### src/rtl/neopix_frame_sequencer.sv
// Frame sequencer for a NeoPixel (WS2812) chain. Prefetches pixel words from the pixel RAM,
// absorbs the RAM's fixed read latency in a small skid FIFO, streams the pixels to the bit
// serializer over valid/ready, then holds the latch gap before flagging frame completion.
module neopix_frame_sequencer #(
  parameter int unsigned ADDR_W       = 9,
  parameter int unsigned DATA_W       = 32,
  parameter int unsigned RD_LATENCY   = 2,
  parameter int unsigned FIFO_DEPTH   = 4,
  parameter int unsigned RESET_CYCLES = 15000
) (
  input  logic              clk_i,
  input  logic              rst_n_i,
  input  logic              start_i,
  input  logic [ADDR_W:0]   num_pixels_i,
  output logic              busy_o,
  output logic              done_o,
  output logic [ADDR_W-1:0] ram_rdaddr_o,
  input  logic [DATA_W-1:0] ram_q_i,
  output logic [23:0]       pix_data_o,
  output logic              pix_valid_o,
  input  logic              pix_ready_i,
  input  logic              ser_idle_i
);

  localparam int unsigned NW     = ADDR_W + 1;
  localparam int unsigned CntW   = $clog2(FIFO_DEPTH + 1);
  localparam int unsigned PtrW   = $clog2(FIFO_DEPTH);
  localparam int unsigned InfW   = $clog2(RD_LATENCY + 1);
  localparam int unsigned SumW   = CntW + 1;
  localparam int unsigned LatchW = (RESET_CYCLES > 1) ? $clog2(RESET_CYCLES) : 1;

  localparam logic [ADDR_W:0]   MaxN      = {1'b1, {ADDR_W{1'b0}}};
  localparam logic [LatchW-1:0] LatchLoad = LatchW'(RESET_CYCLES - 1);

  typedef enum logic [1:0] {StIdle, StStream, StWaitIdle, StLatch} state_e;

  state_e              state_q;
  logic [ADDR_W:0]     n_q;
  logic [ADDR_W:0]     issue_cnt_q;
  logic [ADDR_W:0]     send_cnt_q;
  logic [LatchW-1:0]   latch_cnt_q;
  logic                busy_q;
  logic                done_q;
  logic [ADDR_W-1:0]   rdaddr_q;
  logic [RD_LATENCY-1:0] pipe_q;

  logic [23:0]         fifo_mem_q [FIFO_DEPTH];
  logic [PtrW-1:0]     wr_ptr_q;
  logic [PtrW-1:0]     rd_ptr_q;
  logic [CntW-1:0]     fifo_cnt_q;

  logic [InfW-1:0]     inflight;
  logic [SumW-1:0]     credit_sum;
  logic                issue;
  logic                push;
  logic                pop;
  logic [ADDR_W:0]     n_load;
  logic                unused_ram_upper;

  // Count reads still travelling through the RAM pipeline.
  always_comb begin
    inflight = '0;
    for (int i = 0; i < int'(RD_LATENCY); i++) begin
      inflight = inflight + InfW'(pipe_q[i]);
    end
  end

  // A read only goes out if its data is guaranteed a FIFO slot on arrival.
  assign credit_sum  = SumW'(fifo_cnt_q) + SumW'(inflight);
  assign issue       = (state_q == StStream) && (issue_cnt_q < n_q) &&
                       (credit_sum < SumW'(FIFO_DEPTH));
  assign push        = pipe_q[RD_LATENCY-1];
  assign pix_valid_o = (fifo_cnt_q != '0);
  assign pop         = pix_valid_o && pix_ready_i;
  assign pix_data_o  = fifo_mem_q[rd_ptr_q];
  assign n_load      = (num_pixels_i > MaxN) ? MaxN : num_pixels_i;

  assign busy_o       = busy_q;
  assign done_o       = done_q;
  assign ram_rdaddr_o = rdaddr_q;

  // Only the GRB colour bits are carried; the top byte of each RAM word is dropped.
  assign unused_ram_upper = ^ram_q_i[DATA_W-1:24];

  // Read address register and the valid pipe that tracks RAM latency.
  always_ff @(posedge clk_i or negedge rst_n_i) begin
    if (!rst_n_i) begin
      pipe_q   <= '0;
      rdaddr_q <= '0;
    end else begin
      pipe_q[0] <= issue;
      for (int i = 1; i < int'(RD_LATENCY); i++) begin
        pipe_q[i] <= pipe_q[i-1];
      end
      if (issue) begin
        rdaddr_q <= issue_cnt_q[ADDR_W-1:0];
      end
    end
  end

  // Skid FIFO: RAM data in at the pipe output, pixels out on each handshake.
  always_ff @(posedge clk_i or negedge rst_n_i) begin
    if (!rst_n_i) begin
      for (int i = 0; i < int'(FIFO_DEPTH); i++) begin
        fifo_mem_q[i] <= '0;
      end
      wr_ptr_q   <= '0;
      rd_ptr_q   <= '0;
      fifo_cnt_q <= '0;
    end else begin
      if (push) begin
        fifo_mem_q[wr_ptr_q] <= ram_q_i[23:0];
        wr_ptr_q             <= wr_ptr_q + PtrW'(1);
      end
      if (pop) begin
        rd_ptr_q <= rd_ptr_q + PtrW'(1);
      end
      case ({push, pop})
        2'b10:   fifo_cnt_q <= fifo_cnt_q + CntW'(1);
        2'b01:   fifo_cnt_q <= fifo_cnt_q - CntW'(1);
        default: fifo_cnt_q <= fifo_cnt_q;
      endcase
    end
  end

  // Frame control: load, stream, wait for serializer drain, latch gap, done.
  always_ff @(posedge clk_i or negedge rst_n_i) begin
    if (!rst_n_i) begin
      state_q     <= StIdle;
      n_q         <= '0;
      issue_cnt_q <= '0;
      send_cnt_q  <= '0;
      latch_cnt_q <= '0;
      busy_q      <= 1'b0;
      done_q      <= 1'b0;
    end else begin
      done_q <= 1'b0;
      unique case (state_q)
        StIdle: begin
          if (start_i) begin
            n_q         <= n_load;
            issue_cnt_q <= '0;
            send_cnt_q  <= '0;
            busy_q      <= 1'b1;
            if (n_load == '0) begin
              latch_cnt_q <= LatchLoad;
              state_q     <= StLatch;
            end else begin
              state_q <= StStream;
            end
          end
        end
        StStream: begin
          if (issue) begin
            issue_cnt_q <= issue_cnt_q + NW'(1);
          end
          if (pop) begin
            send_cnt_q <= send_cnt_q + NW'(1);
          end
          if (send_cnt_q == n_q) begin
            state_q <= StWaitIdle;
          end
        end
        StWaitIdle: begin
          if (ser_idle_i) begin
            latch_cnt_q <= LatchLoad;
            state_q     <= StLatch;
          end
        end
        StLatch: begin
          if (latch_cnt_q == '0) begin
            done_q  <= 1'b1;
            busy_q  <= 1'b0;
            state_q <= StIdle;
          end else begin
            latch_cnt_q <= latch_cnt_q - LatchW'(1);
          end
        end
        default: state_q <= StIdle;
      endcase
    end
  end

endmodule
### config.mk
export PLATFORM = ihp-sg13g2
export DESIGN_NAME = neopix_frame_sequencer
export DESIGN_NICKNAME = d
export VERILOG_FILES = /design/src/rtl/neopix_frame_sequencer.sv
export SDC_FILE = /design/constraint.sdc
export NUM_CORES = 1
export LEC_CHECK = 0
export BUFFER_PORTS_ARGS = -buffer_cell sg13g2_buf_2
export CORE_UTILIZATION = 61
export CTS_CLUSTER_SIZE = 4
export DETAILED_ROUTE_END_ITERATION = 10
export GPL_TIMING_DRIVEN = 0
export PLACE_DENSITY = 0.85
export SETUP_SLACK_MARGIN = 0.1
export SYNTH_ARGS = -nofsm -noshare
export SYNTH_HDL_FRONTEND = slang
export SYNTH_SLANG_ARGS = --single-unit
### constraint.sdc
create_clock -name clk_i -period 3.8 [get_ports clk_i]
set_input_delay 0.57 -clock clk_i [delete_from_list [all_inputs] [get_ports clk_i]]
set_output_delay 0.57 -clock clk_i [all_outputs]
set_load 0.05 [all_outputs]
==> flow_summary.html <==
<table>
<tr><th>Metric</th><th>Value</th></tr>
<tr><th colspan="2">Floorplan</th></tr>
<tr><td>Y dimension of the die</td><td>around 190 um</td></tr>
<tr><td>Total core area</td><td>22300 um2</td></tr>
<tr><td>I/O pin count</td><td>83</td></tr>
<tr><td>Die X</td><td>187 um</td></tr>
<tr><td>Tapcells inserted</td><td>0</td></tr>
<tr><td>Initial cell density of the core</td><td>0.630</td></tr>
<tr><td>Die area</td><td>34900 um2</td></tr>
<tr><td>Number of placement rows</td><td>39</td></tr>
<tr><th colspan="2">Drt</th></tr>
<tr><td>Metal4 wire length</td><td>about 860 um</td></tr>
<tr><td>DRC violation total after the first TritonRoute iteration</td><td>between 400 and 500</td></tr>
<tr><td>Count of vias placed by the detailed router</td><td>5416</td></tr>
<tr><td>Routed wire length</td><td>25.6 mm</td></tr>
<tr><td>Drt drc</td><td>0</td></tr>
<tr><td>Avg Vias per Cell</td><td>6.86</td></tr>
<tr><td>Number of iterations in the first detailed-routing pass</td><td>4</td></tr>
<tr><td>Number of nets with antenna violations after detailed routing</td><td>0</td></tr>
<tr><td>Drt wl/cell</td><td>about 32 um</td></tr>
<tr><td>Routed wire length on Metal3</td><td>10.4 mm</td></tr>
<tr><td>Routed Metal2 length</td><td>between 10 and 15 mm</td></tr>
<tr><th colspan="2">Pwr</th></tr>
<tr><td>Static leakage</td><td>505 nW</td></tr>
<tr><td>Power density over cell area</td><td>456 nW/um2</td></tr>
<tr><td>IR drop worst, VDD</td><td>4640 uV</td></tr>
<tr><th colspan="2">GRT</th></tr>
<tr><td>Largest net degree at the start of global routing</td><td>17</td></tr>
<tr><td>First-pass GRT wire length</td><td>39.8 mm</td></tr>
<tr><td>GRT Total Usage</td><td>0.0999</td></tr>
<tr><td>Global route overflow</td><td>0</td></tr>
<tr><td>Via count of the first global-routing pass</td><td>between 5000 and 6000</td></tr>
<tr><td>Antenna violations before repair</td><td>0</td></tr>
<tr><th colspan="2">Clock tree</th></tr>
<tr><td>Clk buf depth</td><td>3</td></tr>
<tr><td>Cell at the root of the clock tree</td><td>sg13g2_buf_8</td></tr>
<tr><td>Post-CTS Hold Buffers</td><td>0</td></tr>
<tr><td>TritonCTS clock tree</td><td>built</td></tr>
<tr><td>Count of cells resized by post-cts repair</td><td>0</td></tr>
<tr><td>CTS Buf Count</td><td>49</td></tr>
<tr><td>H-tree depth</td><td>5</td></tr>
<tr><td>TritonCTS sink count</td><td>between 150 and 200</td></tr>
<tr><td>Clock-pin slew on the worst setup and hold paths</td><td>0.03 ns</td></tr>
<tr><td>Clock network latency to the later pin of the worst-skew pair</td><td>0.38 ns</td></tr>
<tr><td>Post-CTS repair timing setup buffer count</td><td>0</td></tr>
<tr><th colspan="2">Finish</th></tr>
<tr><td>Layout net count</td><td>837</td></tr>
<tr><td>Signed area change from the synthesized netlist to the final layout</td><td>18.2%</td></tr>
<tr><td>Antenna diode instance count</td><td>0</td></tr>
<tr><td>Flip-flop and latch area</td><td>between 7000 and 8000 um2</td></tr>
<tr><td>Area of the multi-input gates</td><td>5480 um2</td></tr>
<tr><td>Commonest cells after routing, fill and taps aside</td><td>sg13g2_dfrbpq_1, sg13g2_mux2_1, sg13g2_buf_2, sg13g2_buf_1, sg13g2_o21ai_1</td></tr>
<tr><td>Fraction of final layout cells sized beyond drive strength 1</td><td>0.189</td></tr>
<tr><td>Most common cell after layout, fill and taps aside</td><td>sg13g2_dfrbpq_1</td></tr>
<tr><td>Number of inserted filler cells in the final layout</td><td>840</td></tr>
<tr><th colspan="2">Setup path</th></tr>
<tr><td>Number of cells traversed by the worst register-to-register path</td><td>10</td></tr>
<tr><td>Crit path required time</td><td>about 3.2 ns</td></tr>
<tr><td>Critical path start-end classification</td><td>reg2out</td></tr>
<tr><td>Crit-path max cell delay</td><td>0.38 ns</td></tr>
<tr><td>Critical path cell sequence</td><td>buf_1 &gt; buf_2 &gt; buf_1 &gt; mux4_1 &gt; buf_2</td></tr>
<tr><td>Critical path endpoint category</td><td>output port</td></tr>
<tr><td>Cell class contributing the biggest share of worst-path delay</td><td>buffers and inverters</td></tr>
<tr><td>Total number of cells along the worst setup path</td><td>5</td></tr>
<tr><td>Cell with the largest stage delay on the worst path</td><td>sg13g2_buf_1</td></tr>
<tr><td>Critical-path maximum fanout</td><td>8</td></tr>
<tr><td>Arrival time of the worst setup path</td><td>1.93 ns</td></tr>
<tr><td>Startpoint kind of the worst setup timing path</td><td>flip-flop</td></tr>
<tr><td>Sum of buffers and inverters on the critical path</td><td>4</td></tr>
<tr><th colspan="2">Yosys</th></tr>
<tr><td>Combinational family with the most area after synthesis</td><td>multiplexers</td></tr>
<tr><td>Multiplexer area fraction after synthesis</td><td>0.218</td></tr>
<tr><td>Simple logic cell fraction of the synthesized area</td><td>0.0929</td></tr>
<tr><td>Main synth FF type</td><td>sg13g2_dfrbpq_1</td></tr>
<tr><td>Number of instances in the synthesized netlist</td><td>about 600</td></tr>
<tr><td>Compound-cell area share of the yosys netlist</td><td>0.0506</td></tr>
<tr><td>Warnings from Yosys</td><td>1</td></tr>
<tr><td>Syn Nets</td><td>roughly 660</td></tr>
<tr><td>Synthesized area per cell</td><td>22.9 um2</td></tr>
<tr><td>Share of the yosys chip area belonging to registers</td><td>0.565</td></tr>
<tr><td>Number of register bits inferred by synthesis</td><td>162</td></tr>
<tr><td>Post-synthesis share of cell area spent on xor and xnor gates</td><td>0.0289</td></tr>
<tr><td>Distinct cell type count after synthesis</td><td>36</td></tr>
<tr><td>Syn Std Cell Area</td><td>between 10000 and 15000 um2</td></tr>
<tr><th colspan="2">Run status</th></tr>
<tr><td>Run status</td><td>finished with violations</td></tr>
<tr><td>Violations in the final reports</td><td>max-fanout violations</td></tr>
<tr><th colspan="2">Min path</th></tr>
<tr><td>Path class of the lowest-slack min-delay path</td><td>reg2reg</td></tr>
<tr><td>Number of cells traversed by the worst hold path</td><td>0</td></tr>
<tr><th colspan="2">STA</th></tr>
<tr><td>Setup repair after global routing missed its margin</td><td>false</td></tr>
<tr><td>Final worst slack</td><td>1.30 ns</td></tr>
<tr><td>Setup tns final</td><td>0 ns</td></tr>
<tr><td>Normalized max-slew margin</td><td>0.825</td></tr>
<tr><td>Final period demand of the worst path</td><td>2.50 ns</td></tr>
<tr><td>Worst clock skew</td><td>0.0210 ns</td></tr>
<tr><td>Final setup violating endpoints</td><td>0</td></tr>
<tr><td>Final Hold Viols</td><td>0</td></tr>
<tr><td>Max-fanout violation count</td><td>1</td></tr>
<tr><td>Max-slew violations</td><td>0</td></tr>
<tr><td>Final clock period utilization by the worst path</td><td>0.659</td></tr>
<tr><td>Maximum frequency from static timing analysis</td><td>399 MHz</td></tr>
<tr><td>Worst Tran Pin Value</td><td>0.438 ns</td></tr>
<tr><th colspan="2">Placement</th></tr>
<tr><td>Gp weighted congestion</td><td>0.490</td></tr>
<tr><td>Half-perimeter wire length of the detailed placement result</td><td>18.1 mm</td></tr>
<tr><td>Number of port buffers</td><td>73</td></tr>
<tr><td>Worst setup timing slack at the placement stage</td><td>1.67 ns</td></tr>
<tr><th colspan="2">Job</th></tr>
<tr><td>Count of maximum capacitance violations</td><td>0</td></tr>
</table>
[registers in the layout, summed over array words and instances (netlist names)]
name and flops:
busy_o 1, done_o 1, fifo_cnt_q 3, fifo_mem_q 96
issue_cnt_q 10, latch_cnt_q 14, n_q 10, pipe_q 2
ram_rdaddr_o 9, rd_ptr_q 2, send_cnt_q 10, state_q 2
wr_ptr_q 2
[final timing paths]
| kind | to | start | slack (ns) |
|---|---|---|---|
| setup / recovery | pix_data_o[21] | rd_ptr_q[0] | 1.30 |
| hold reg to reg | pipe_q[1] | pipe_q[0] | 0.22 |
| max in group asynchronous | wr_ptr_q[1] | rst_n_i | 2.45 |
| min in group asynchronous | fifo_mem_q[83] | rst_n_i | 0.74 |
| hold / removal | pipe_q[1] | pipe_q[0] | 0.22 |
| setup reg to reg | issue_cnt_q[2] | pipe_q[1] | 1.90 |
[logic make-up after synthesis]
logic type | Yosys count
AO/OA/AOI/OAI | 73
multiplexers | 142
flip-flops | 162
AND/OR/NAND/NOR | 145
XOR/XNOR | 28
buffers and inverters | 64
[metrics by stage]
step	utilization	power (mW)	hold WS, ns	std cells	cell area (um2)
floorplan	-	5.12	0.204	614	14000
global placement	0.660	5.60	0.209	687	14700
detailed placement	0.677	5.73	0.219	739	15100
CTS	0.744	7.59	0.219	790	16600
global route	0.744	7.84	0.217	790	16600
finish	0.744	7.57	0.218	790	16600
[layer usage]
metal,GRT usage,share of wire
Metal5,0,0
Metal4,0.00309,0.034
Metal2,0.264,0.56
Metal3,0.146,0.41
[cell usage after synthesis (3+ instances only)]
library cell / n / area (um2)
sg13g2_a21o_1: 7 / 88.9
sg13g2_nor3_2: 3 / 49.0
sg13g2_nor2b_1: 5 / 45.4
sg13g2_mux4_1: 24 / 914
sg13g2_buf_1: 23 / 167
sg13g2_nand3b_1: 6 / 76.2
sg13g2_xor2_1: 15 / 218
sg13g2_buf_4: 5 / 72.6
sg13g2_a22oi_1: 7 / 75.9
sg13g2_nor4_1: 5 / 54.4
sg13g2_nor3_1: 15 / 136
sg13g2_a21oi_1: 10 / 90.7
sg13g2_nand2b_1: 10 / 90.7
sg13g2_dfrbpq_1: 162 / 7940
sg13g2_inv_1: 23 / 125
sg13g2_o21ai_1: 47 / 426
sg13g2_nor2_1: 36 / 261
sg13g2_xnor2_1: 13 / 189
sg13g2_or2_1: 3 / 27.2
sg13g2_and2_1: 4 / 36.3
sg13g2_nand3_1: 15 / 136
sg13g2_nand2_1: 28 / 203
sg13g2_mux2_1: 118 / 2140
sg13g2_nand4_1: 5 / 54.4
sg13g2_buf_8: 10 / 236
[final cells by class]
cell class,count,area share
multi-input combinational,388,0.330
clock inverter,2,0.000656
timing repair buffer,125,0.0627
buffer,40,0.0297
clock buffer,49,0.0906
inverter,24,0.00798
sequential,162,0.478
[where the power goes]
part	total [mW]	internal, mW	switching [mW]
clock	1.82	1.25	0.566
sequential	3.45	3.19	0.263
combinational	2.30	1.11	1.20
total	7.57	5.55	2.03
Power figures use the tool's default switching activity.
